==> src/rtl/fb_mem_arbiter.sv <==
// Single-port framebuffer RAM arbiter: VGA scanout bursts take fixed priority,
// and the drawing engine and CPU reads share the remaining cycles round-robin.
module fb_mem_arbiter #(
    parameter int ADDR_W    = 19,
    parameter int DATA_W    = 24,
    parameter int BURST_LEN = 16,
    parameter int RAM_LAT   = 2
) (
    input  logic              CLOCK_50,
    input  logic              RESET_N,
    input  logic              scan_req,
    input  logic [ADDR_W-1:0] scan_addr,
    output logic              scan_gnt,
    output logic              scan_rvalid,
    output logic [DATA_W-1:0] scan_rdata,
    output logic              scan_done,
    input  logic              draw_valid,
    input  logic [ADDR_W-1:0] draw_addr,
    input  logic [DATA_W-1:0] draw_data,
    output logic              draw_ready,
    input  logic              cpu_valid,
    input  logic [ADDR_W-1:0] cpu_addr,
    output logic              cpu_ready,
    output logic              cpu_rvalid,
    output logic [DATA_W-1:0] cpu_rdata,
    output logic              ram_en,
    output logic              ram_we,
    output logic [ADDR_W-1:0] ram_addr,
    output logic [DATA_W-1:0] ram_wdata,
    input  logic [DATA_W-1:0] ram_rdata
);

    localparam int CNT_W = $clog2(BURST_LEN);

    typedef enum logic {IDLE, SCAN} state_t;

    state_t              state, next_state;
    logic [CNT_W-1:0]    count;
    logic [ADDR_W-1:0]   base;
    logic                rr_cpu;
    logic [2:0]          issue_tag;   // {scan, cpu, last}
    logic [2:0]          tag_pipe [RAM_LAT];
    logic [2:0]          tag_out;
    logic [DATA_W-1:0]   scan_hold;
    logic [DATA_W-1:0]   cpu_hold;

    // Grants are combinational so the RAM access lands in the decision cycle;
    // gating with RESET_N keeps every output low while reset is held.
    always_comb begin
        next_state = state;
        scan_gnt   = 1'b0;
        draw_ready = 1'b0;
        cpu_ready  = 1'b0;
        ram_en     = 1'b0;
        ram_we     = 1'b0;
        ram_addr   = '0;
        ram_wdata  = '0;
        issue_tag  = '0;
        if (RESET_N) begin
            case (state)
                IDLE: begin
                    if (scan_req) begin
                        scan_gnt   = 1'b1;
                        ram_en     = 1'b1;
                        ram_addr   = scan_addr;
                        issue_tag  = 3'b100;
                        next_state = SCAN;
                    end else if (draw_valid && (!cpu_valid || !rr_cpu)) begin
                        draw_ready = 1'b1;
                        ram_en     = 1'b1;
                        ram_we     = 1'b1;
                        ram_addr   = draw_addr;
                        ram_wdata  = draw_data;
                    end else if (cpu_valid) begin
                        cpu_ready  = 1'b1;
                        ram_en     = 1'b1;
                        ram_addr   = cpu_addr;
                        issue_tag  = 3'b010;
                    end
                end
                SCAN: begin
                    ram_en    = 1'b1;
                    ram_addr  = base + ADDR_W'(count);
                    issue_tag = 3'b100;
                    if (count == CNT_W'(BURST_LEN - 1)) begin
                        issue_tag[0] = 1'b1;
                        next_state   = IDLE;
                    end
                end
                default: next_state = IDLE;
            endcase
        end
    end

    always_ff @(posedge CLOCK_50 or negedge RESET_N) begin
        if (!RESET_N) begin
            state     <= IDLE;
            count     <= '0;
            base      <= '0;
            rr_cpu    <= 1'b0;
            scan_hold <= '0;
            cpu_hold  <= '0;
            for (int unsigned i = 0; i < RAM_LAT; i++) tag_pipe[i] <= '0;
        end else begin
            state <= next_state;
            if (scan_gnt) begin
                base  <= scan_addr;
                count <= CNT_W'(1);
            end else if (state == SCAN) begin
                count <= count + CNT_W'(1);
            end
            if (draw_ready || cpu_ready) rr_cpu <= ~rr_cpu;
            tag_pipe[0] <= issue_tag;
            for (int unsigned i = 1; i < RAM_LAT; i++) tag_pipe[i] <= tag_pipe[i-1];
            if (scan_rvalid) scan_hold <= ram_rdata;
            if (cpu_rvalid)  cpu_hold  <= ram_rdata;
        end
    end

    assign tag_out     = tag_pipe[RAM_LAT-1];
    assign scan_rvalid = tag_out[2];
    assign scan_done   = tag_out[2] & tag_out[0];
    assign cpu_rvalid  = tag_out[1];
    assign scan_rdata  = scan_rvalid ? ram_rdata : scan_hold;
    assign cpu_rdata   = cpu_rvalid ? ram_rdata : cpu_hold;

endmodule

==> config.mk <==
export PLATFORM = asap7
export DESIGN_NAME = fb_mem_arbiter
export DESIGN_NICKNAME = d
export VERILOG_FILES = /design/src/rtl/fb_mem_arbiter.sv
export SDC_FILE = /design/constraint.sdc
export NUM_CORES = 1
export LEC_CHECK = 0
export BUFFER_PORTS_ARGS = -buffer_cell BUFx2_ASAP7_75t_R
export CORE_MARGIN = 2
export CORE_UTILIZATION = 35
export CORNER = BC
export CTS_CLUSTER_SIZE = 8
export DETAILED_ROUTE_END_ITERATION = 6
export PLACE_DENSITY = 0.73
export SYNTH_ARGS = -nofsm -noshare
export SYNTH_HDL_FRONTEND = slang
export SYNTH_SLANG_ARGS = --single-unit
==> constraint.sdc <==
# times in ps, capacitances in fF
create_clock -name CLOCK_50 -period 263 [get_ports CLOCK_50]
set_input_delay 13.15 -clock CLOCK_50 [delete_from_list [all_inputs] [get_ports CLOCK_50]]
set_output_delay 13.15 -clock CLOCK_50 [all_outputs]
set_load 0.5 [all_outputs]
==> results.cfg, run 1 <==
[critical_path]
critPathLaunchType = flip-flop
crit_family = adder cells
crit_type = flip-flop to primary output
reg2reg_depth = 7
worstSetupEndpointType = primary output
cpMostUsedCell = MAJx2
critical_path_buf_inv_count = 2
crit_slowest_cell = DFFASRHQNx1
crit_chain = NOR2x1, FAx1, MAJx2, MAJx2, BUFx3, OR4x1, XOR2x2, AO21x1, BUFx2
worstReg2RegEnd = base[11]$_DFFE_PN0P_
required_ps = 250
max_stage_delay_ps = 46
cp.arrival_ps = 269
rr_startpoint = state$_DFFE_PN0P_
cp_max_fo = 4
r2r_slack_ps = 85

[placed_design]
routabilityCongestion = 0.578
detailedPlace.worstSlack_ps = 19.4
port_buffers = 208
hpwl_um = 1530

[timing]
fin_crit_sh_pct = 107
finalCriticalPeriod_ps = 282
max-slew-margin-rel_pct = 52.1
whs_ps = 2.21
clock_skew_ps = 2.83
fmax_ghz = 3.54
hold_violations = 0
finalSetupViolations = 13
rsz0062_at_grt = yes
setup_tns_ps = -168
tightest_slew_ps = 153
setup_ws_ps = -19.4
maxSlewViolCount = 0

[route]
final_antenna_net_count = 0
drt_iter0_markers = 163
m3WireLength_um = 806
drc = 0
via_per_inst = 6.53
routed_wl_um = 2040
top_layer_used = M5
wl_m2_um = 718
drt-wirelength-per-cell_um = 2.14
first_pass_iters = 3
num_vias = 6223
wl_m4_um = 449

[power]
p_comb_share_pct = 55.5
ir_drop_mv = 4.74
p_clk_share_pct = 12.5
power_density_nw_per_um2 = 25300
switching_share_pct = 34.5
p_int_w = 0.00162
seq_power_share_pct = 32.0
power_switching_w = 0.000854
leakage_nw = 51.8

[outcome]
status = complete, but fails checks
violations = negative setup slack

[final_layout]
fillers = 927
syn_to_final_growth_pct = 49.7
drive_gt1_share_pct = 56.6
final_nets = 959
antenna_cells = 0

[synthesis]
syn_inst = 438
synth-seq-area-share_pct = 45.8
ys.flop_type = DFFASRHQNx1
syn_area_um2 = 65.4
synth_top_area_share_pct = 45.8
synth.distinct_cells = 33
ys_ff_latch = 79
synth_area_leaders = DFFASRHQNx1 46%, OA21x2 8.4%, NAND2x1 7.1%
yosysWarnings = 1
syn_area_per_cell_um2 = 0.149
synth_area_leader_cell = DFFASRHQNx1
async_reset_ff_share_pct = 100

[clocking]
clockRootBuffer = BUFx4
numClockSinks = 79
cts.path.max_buffers = 2
insertion_delay_ps = 48
clk_pin_slew_ps = 18
htree_levels = 3
cts_buffers = 9
cts_tree = done

[grt]
grtUsageTotal_pct = 7.55
grt_pass1_vias = 5450
grt_overflow = 0
grt_max_degree = 54
grt_pass1_wl_um = 2950

[floorplan]
fp.dieW_um = 17.7
core_um2 = 184
rows = 50
pin_count = 209
die_h_um = 17.7
die_area_um2 = 312
start_util_pct = 35.6

[hold_path]
hold_end = base[3]$_DFFE_PN0P_
hold_start = scan_addr[3]
holdPathStages = 4
hp-class = input pin to flip-flop

[job]
cap_violations = 0
-- metrics by stage --
step | instance area [um^2] | total power (W) | instances | util [%]
floorplan | 68.8 | 0.00165 | 516 | -
global placement | 86.4 | 0.00200 | 812 | 47.1
detailed placement | 86.4 | 0.00200 | 812 | 47.1
CTS | 96.2 | 0.00242 | 933 | 52.4
global route | 97.9 | 0.00256 | 953 | 53.3
finish | 97.9 | 0.00248 | 953 | 53.3
-- synth_stat cells (2+ instances only) --
library cell and count:
OR2x2 7, OR4x1 11, DFFASRHQNx1 79, AO32x1 6
MAJx2 3, BUFx3 2, XNOR2x2 4, AO211x2 3
OA22x2 2, BUFx6f 2, OA211x2 5, NOR2x1 18
XOR2x2 9, AO222x2 7, NAND2x1 53, AO22x1 19
AND3x1 32, AOI21x1 4, BUFx2 30, OAI21x1 8
AND2x2 12, INVx1 19, AO221x1 3, OA21x2 54
AO21x1 32, OR5x1 2, OR3x1 6
-- tightest hold or removal path: cells and delay by family --
family	cells	cell delay, ps
AOI/OAI and AO/OA	1	14
buffers and inverters	3	36
-- power by group through the flow --
stage / clock, W / combinational [W] / sequential (W)
after floorplan: 0 / 0.000853 / 0.000794
after global routing: 0.000329 / 0.00144 / 0.000800
after global placement: 0 / 0.00118 / 0.000815
after CTS: 0.000314 / 0.00130 / 0.000807
after detailed placement: 0 / 0.00118 / 0.000818
final: 0.000310 / 0.00138 / 0.000792
-- routing by layer --
| metal | up-vias | GRT usage, % |
|---|---|---|
| M1 | 2287 | - |
| M2 | 3320 | 16.2 |
| M3 | 553 | 12.2 |
| M4 | 63 | 7.14 |
| M5 | 0 | 2.13 |
| M6 | 0 | 0 |
| M7 | - | 0 |
-- state kept, by name, summed over array words and instances, names as in the netlist --
signal	cells
cpu_hold	24
scan_hold	24
base	19
count	4
tag_out	3
tag_pipe	3
rr_cpu	1
state	1
-- how the worst max path moves through the flow --
stage / from / to / slack (ps) / cells past startpoint
after floorplan: count[1]$_DFFE_PN0P_ / ram_addr[10] / 22 / 7
after global placement: base[1]$_DFFE_PN0P_ / ram_addr[10] / 20 / 8
after detailed placement: base[1]$_DFFE_PN0P_ / ram_addr[10] / 19 / 8
after CTS: count[0]$_DFFE_PN0P_ / ram_addr[18] / -21 / 9
after global routing: base[0]$_DFFE_PN0P_ / ram_addr[18] / -27 / 9
final: count[0]$_DFFE_PN0P_ / ram_addr[18] / -19 / 9
-- kinds of logic after synthesis --
group / count (synthesis) / synth area share [%]
AOI/OAI and AO/OA: 144 / 25.0
and+or+nand+nor: 143 / 19.6
DFF: 79 / 45.8
buffers and inverters: 54 / 5.42
xor gates and xnor gates: 13 / 3.19
adders and majority gates: 4 / 0.914
other: 1 / 0.0669
-- layout make-up --
class | count | area, um^2 | area share [%]
Tap cell | 100 | 2.92 | 2.98
Clock inverter | 4 | 0.321 | 0.328
Timing Repair Buffer | 354 | 26.9 | 27.5
Sequential cell | 79 | 29.9 | 30.6
Clock buffer | 12 | 1.46 | 1.49
Multi-Input combinational cell | 305 | 32.0 | 32.7
Tie cell | 79 | 3.46 | 3.53
Inverter | 20 | 0.948 | 0.968
-- cell usage in the layout (no fill, tap or decap), types with 3 or more instances in the layout --
cell / n
DFFASRHQNx1: 79
XNOR2x2: 4
TIEHIx1: 79
OAI21x1: 8
AO21x1: 32
BUFx2: 301
OR3x1: 6
BUFx3: 49
OA21x2: 54
XOR2x2: 9
NAND2x1: 53
OR4x1: 11
AO32x1: 6
NOR2x1: 18
AOI21x1: 5
AO221x1: 3
OR2x2: 7
BUFx6f: 5
AO22x1: 19
AO222x2: 7
MAJx2: 3
OA211x2: 5
AND3x1: 31
BUFx4: 9
AND2x2: 12
INVx1: 17
AO211x2: 3
INVx4: 3
-- what timing repair did --
item                                    4_1_cts  5_1_grt
setup buffers                                 9       14
cloned                                        0        1
pin swaps                                    13        9
hold buffers                                 96        5
endpoints found under the setup margin       17       37
hold endpoints to repair                     79        5
resized for setup                            12        2
(Power assumes the default switching activity.)
==> inputs of run 2 (changes only) <==
--- a/config.mk
+++ b/config.mk
@@ -12,6 +12,7 @@
 export CTS_CLUSTER_SIZE = 8
 export DETAILED_ROUTE_END_ITERATION = 6
 export PLACE_DENSITY = 0.73
+export SETUP_SLACK_MARGIN = 2.0
 export SYNTH_ARGS = -nofsm -noshare
 export SYNTH_HDL_FRONTEND = slang
 export SYNTH_SLANG_ARGS = --single-unit
==> run 2 against run 1 <==
Against the previous run: the flow still finishes with violations (negative setup slack); utilization decreased by 0.57 points; register-to-register slack about the same; maximum frequency decreased by 0.24%; combinational power decreased by 6%; sequential cell count unchanged; die area unchanged; critical endpoint is now ram_addr[12].
==> results.cfg, run 2 (same netlist as run 1, synthesis figures left out) <==
[clocking]
htree_levels = 3
clockRootBuffer = BUFx4
cts_buffers = 9
numClockSinks = 79
clk_pin_slew_ps = 19
insertion_delay_ps = 48
cts.path.max_buffers = 2
cts_tree = done

[route]
drc = 0
first_pass_iters = 4
wl_m4_um = 446
via_per_inst = 6.53
wl_m2_um = 716
drt-wirelength-per-cell_um = 2.16
drt_iter0_markers = 165
m3WireLength_um = 803
num_vias = 6141
final_antenna_net_count = 0
routed_wl_um = 2030

[critical_path]
crit_type = flip-flop to primary output
worstReg2RegEnd = base[14]$_DFFE_PN0P_
worstSetupEndpointType = primary output
required_ps = 250
reg2reg_depth = 7
critPathLaunchType = flip-flop
rr_startpoint = state$_DFFE_PN0P_
cp.arrival_ps = 270
r2r_slack_ps = 85
cp_max_fo = 4

[floorplan]
fp.dieW_um = 17.7
rows = 50
die_area_um2 = 312
pin_count = 209
die_h_um = 17.7
core_um2 = 184
start_util_pct = 35.6

[placed_design]
port_buffers = 208
place_area_um2 = 86.4
routabilityCongestion = 0.578
hpwl_um = 1530
detailedPlace.worstSlack_ps = 19.4

[grt]
grt_overflow = 0
grt_max_degree = 54
grtUsageTotal_pct = 7.55
grt_pass1_vias = 5450
grt_pass1_wl_um = 2950

[power]
leakage_nw = 51.1
ir_drop_mv = 4.72
power_density_nw_per_um2 = 25000

[timing]
hold_violations = 0
finalSetupViolations = 13
fin_crit_sh_pct = 108
tightest_slew_ps = 152
max-slew-margin-rel_pct = 52.6
rsz0062_at_grt = yes
finalCriticalPeriod_ps = 283
fmax_ghz = 3.53
setup_tns_ps = -176
clock_skew_ps = 2.64
setup_ws_ps = -20.1
maxSlewViolCount = 0

[hold_path]
holdPathStages = 4
hold_start = scan_addr[3]
hp-class = input pin to flip-flop
hold_end = base[3]$_DFFE_PN0P_

[final_layout]
mostFrequentLayoutCells = 301 x BUFx2, 79 x DFFASRHQNx1, 79 x TIEHIx1, 54 x OA21x2, 53 x NAND2x1
reg.largest.list = cpu_hold: 24 flops, scan_hold: 24 flops, base: 19 flops
final_common_cell = BUFx2
antenna_cells = 0
drive_gt1_share_pct = 56.0
final_nets = 947
fin_area_um2 = 96.9
utilization_pct = 52.7
syn_to_final_growth_pct = 48.1

[outcome]
violations = negative setup slack
status = complete, but fails checks

[job]
cap_violations = 0
run 2: area by class of cell:
cell class | instances | area (um^2)
clock buffer | 12 | 1.46
clock inverter | 4 | 0.321
fill | 934 | 86.8
inverter | 20 | 0.948
multi-input combinational | 305 | 32.0
sequential | 79 | 29.9
tap | 100 | 2.92
tie | 79 | 3.46
timing repair buffer | 342 | 25.8
run 2: critical path, stage by stage (launching register included):
cell and delay, ps:
DFFASRHQNx1 49, INVx2 11, FAx1 20, MAJx2 24
MAJx2 24, BUFx3 16, OR4x1 25, XOR2x2 24
AO21x1 14, BUFx3 13
run 2: worst max-delay path by stage:
stage	startpoint	to	slack (ps)	depth (start not counted)
global route	base[0]$_DFFE_PN0P_	ram_addr[18]	-27	9
CTS	count[0]$_DFFE_PN0P_	ram_addr[18]	-21	9
global placement	base[1]$_DFFE_PN0P_	ram_addr[10]	20	8
finish	count[1]$_DFFE_PN0P_	ram_addr[12]	-20	9
detailed placement	base[1]$_DFFE_PN0P_	ram_addr[10]	19	8
floorplan	count[1]$_DFFE_PN0P_	ram_addr[10]	22	7
run 2: power by group:
| group | leakage, nW | switching [W] | internal (W) | total [W] |
|---|---|---|---|---|
| clock network | 1.41 | 0.000164 | 0.000146 | 0.000310 |
| registers | 9.30 | 0.000143 | 0.000665 | 0.000808 |
| logic | 40.4 | 0.000533 | 0.000769 | 0.00130 |
| total | 51.1 | 0.000840 | 0.00158 | 0.00242 |
run 2: what timing repair did:
action | 4_1_cts | 5_1_grt
setup endpoints to repair | 17 | 17
hold buffers | 96 | 5
endpoints found under the hold margin | 79 | 5
resized for setup | 13 | 1
setup buffers | 9 | 2
pin swaps | 13 | 9
cloned | 0 | 1
run 2: per-stage QoR:
step           hold WS [ps]  std cells  total power [W]
6_report               1.63        941          0.00242
2_1_floorplan         -3.75        516          0.00165
4_1_cts             0.00614        933          0.00242
3_3_place_gp           21.9        812          0.00200
5_1_grt              0.0521        941          0.00251
3_5_place_dp           22.4        812          0.00200
run 2: metal layers:
metal / up-vias / part of all wire [%] / track usage, %
M1: 2262 / - / -
M2: 3295 / 35 / 16.2
M3: 520 / 39 / 12.2
M4: 64 / 22 / 7.14
M5: 0 / 3.2 / 2.13
M6: 0 / 0 / 0
M7: - / 0 / 0
==> inputs of run 3 (changes only) <==
--- a/config.mk
+++ b/config.mk
@@ -12,6 +12,7 @@
 export CTS_CLUSTER_SIZE = 8
 export DETAILED_ROUTE_END_ITERATION = 6
 export PLACE_DENSITY = 0.73
+export REMOVE_ABC_BUFFERS = 1
 export SETUP_SLACK_MARGIN = 2.0
 export SYNTH_ARGS = -nofsm -noshare
 export SYNTH_HDL_FRONTEND = slang
==> constraint.sdc (replaced) <==
# times in ps, capacitances in fF
create_clock -name CLOCK_50 -period 290 [get_ports CLOCK_50]
set_input_delay 14.5 -clock CLOCK_50 [delete_from_list [all_inputs] [get_ports CLOCK_50]]
set_output_delay 14.5 -clock CLOCK_50 [all_outputs]
set_load 0.5 [all_outputs]
==> run 3 against run 2 <==
Against the previous run: the run still ends with negative setup slack unresolved; global-route usage decreased by 0.27 points; count of clock-buffer cells in the layout decreased by 1; total power decreased by 12%; critical path depth decreased by 1; combinational power decreased by 14%; sequential share of layout area increased by 0.44 points; critical endpoint is now ram_addr[10].
==> results.cfg, run 3 (same netlist as run 1, synthesis figures left out) <==
[route]
routed_wl_um = 1960
num_vias = 5870
drt-wirelength-per-cell_um = 2.11
drc = 0
first_pass_iters = 4
via_per_inst = 6.34
drt_iter0_markers = 85
final_antenna_net_count = 0

[placed_design]
routabilityCongestion = 0.573
port_buffers = 208
hpwl_um = 1510

[critical_path]
r2r_slack_ps = 95
worstSetupEndpointType = primary output
startpoint = base[0]$_DFFE_PN0P_
reg2reg_depth = 5
rr_startpoint = state$_DFFE_PN0P_
required_ps = 276
crit_type = flip-flop to primary output
critPathLaunchType = flip-flop
worstReg2RegEnd = rr_cpu$_DFFE_PN0P_
crit_path_end = ram_addr[10]
cp_max_fo = 7
cp.arrival_ps = 276

[floorplan]
rows = 50
die_area_um2 = 312
start_util_pct = 35.6
pin_count = 209
die_h_um = 17.7
fp.dieW_um = 17.7
core_um2 = 184

[power]
power_density_nw_per_um2 = 22300
total_power_w = 0.00213
ir_drop_mv = 4.44
leakage_nw = 49.1

[final_layout]
fillers = 949
antenna_cells = 0
syn_to_final_growth_pct = 46.1
multi_input_comb_area_um2 = 32.0
final_nets = 932
mostFrequentLayoutCells = 300 x BUFx2, 79 x DFFASRHQNx1, 79 x TIEHIx1, 54 x OA21x2, 53 x NAND2x1
reg.largest.list = cpu_hold: 24 flops, scan_hold: 24 flops, base: 19 flops
seqCellArea_um2 = 29.9
final_common_cell = BUFx2
drive_gt1_share_pct = 55.1

[clocking]
clk_pin_slew_ps = 21
insertion_delay_ps = 48
clockRootBuffer = BUFx4
numClockSinks = 79
htree_levels = 3
cts_buffers = 9
cts_tree = done
cts.path.max_buffers = 2

[timing]
max-slew-margin-rel_pct = 61.8
rsz0062_at_grt = yes
hold_violations = 0
finalSetupViolations = 1
tightest_slew_ps = 122
clock_skew_ps = 3.03
fmax_ghz = 3.45
finalCriticalPeriod_ps = 290
maxSlewViolCount = 0
setup_tns_ps = -0.143
setup_ws_ps = -0.143
fin_crit_sh_pct = 100

[grt]
grt_pass1_vias = 5239
grtUsageTotal_pct = 7.27
grt_overflow = 0
grt_max_degree = 55
grt_pass1_wl_um = 2860

[hold_path]
hold_start = scan_addr[11]
hp-class = input pin to flip-flop

[outcome]
status = complete, but fails checks
violations = negative setup slack

[job]
cap_violations = 0
-- run 3: cell count changes in the layout (fill, tap and decap cells not counted), sizes merged --
| cell | delta |
|---|---|
| CKINVDC | +1 |
| BUF | -16 |
-- run 3: area by class of cell --
| class | count | area share (%) |
|---|---|---|
| Timing Repair Buffer | 327 | 25.5 |
| Tap cell | 100 | 3.05 |
| Clock buffer | 11 | 1.28 |
| Multi-Input combinational cell | 305 | 33.5 |
| Sequential cell | 79 | 31.4 |
| Tie cell | 79 | 3.62 |
| Inverter | 20 | 0.992 |
| Clock inverter | 5 | 0.717 |
-- run 3: metal layers --
| metal | GRT usage, % | part of all wire, % | routed length (um) |
|---|---|---|---|
| M2 | 16.2 | 38 | 744 |
| M3 | 12.2 | 40 | 778 |
| M4 | 5.50 | 18 | 354 |
| M5 | 2.25 | 4.0 | 79 |
| M6 | 0 | 0 | 0 |
| M7 | 0 | 0 | 0 |
-- run 3: worst min-delay path by stage --
stage | end | slack (ps) | cells after the start
after CTS | base[9]$_DFFE_PN0P_ | 0.08 | 4
after floorplan | base[0]$_DFFE_PN0P_ | -2 | 0
after detailed placement | base[5]$_DFFE_PN0P_ | 31 | 2
after global placement | base[5]$_DFFE_PN0P_ | 30 | 2
final | base[11]$_DFFE_PN0P_ | 2 | 4
after global routing | base[2]$_DFFE_PN0P_ | 0.1 | 4
-- run 3: critical path: stages, from the launching register on --
cell	delay, ps
DFFASRHQNx1	47
NOR2x1	15
FAx1	19
MAJx2	25
MAJx2	27
OR3x2	32
XOR2x2	21
AO222x2	27
BUFx3	13
-- run 3: timing repair --
action,CTS,global route
hold buffers,90,6
hold endpoints to repair,99,6
endpoints found under the setup margin,11,9
pin swaps,4,6
cloned,0,1
resized for setup,3,6
setup buffers,2,5
-- run 3: power by group --
part	switching [W]	leakage, nW	internal [W]
registers	0.000139	9.30	0.000602
clock network	0.000160	1.33	0.000115
logic	0.000458	38.5	0.000659
-- run 3: through the flow --
stage          area, um^2  hold WS (ps)  instances  util [%]  setup WS, ps
2_1_floorplan        66.1         -2.40        482         -          45.2
3_3_place_gp         85.7          30.3        806      46.7          35.1
3_5_place_dp         85.7          30.6        806      46.7          34.7
4_1_cts              94.4        0.0767        914      51.4         -5.80
5_1_grt              95.5         0.122        926      52.0         -8.20
6_report             95.5          1.80        926      52.0        -0.143
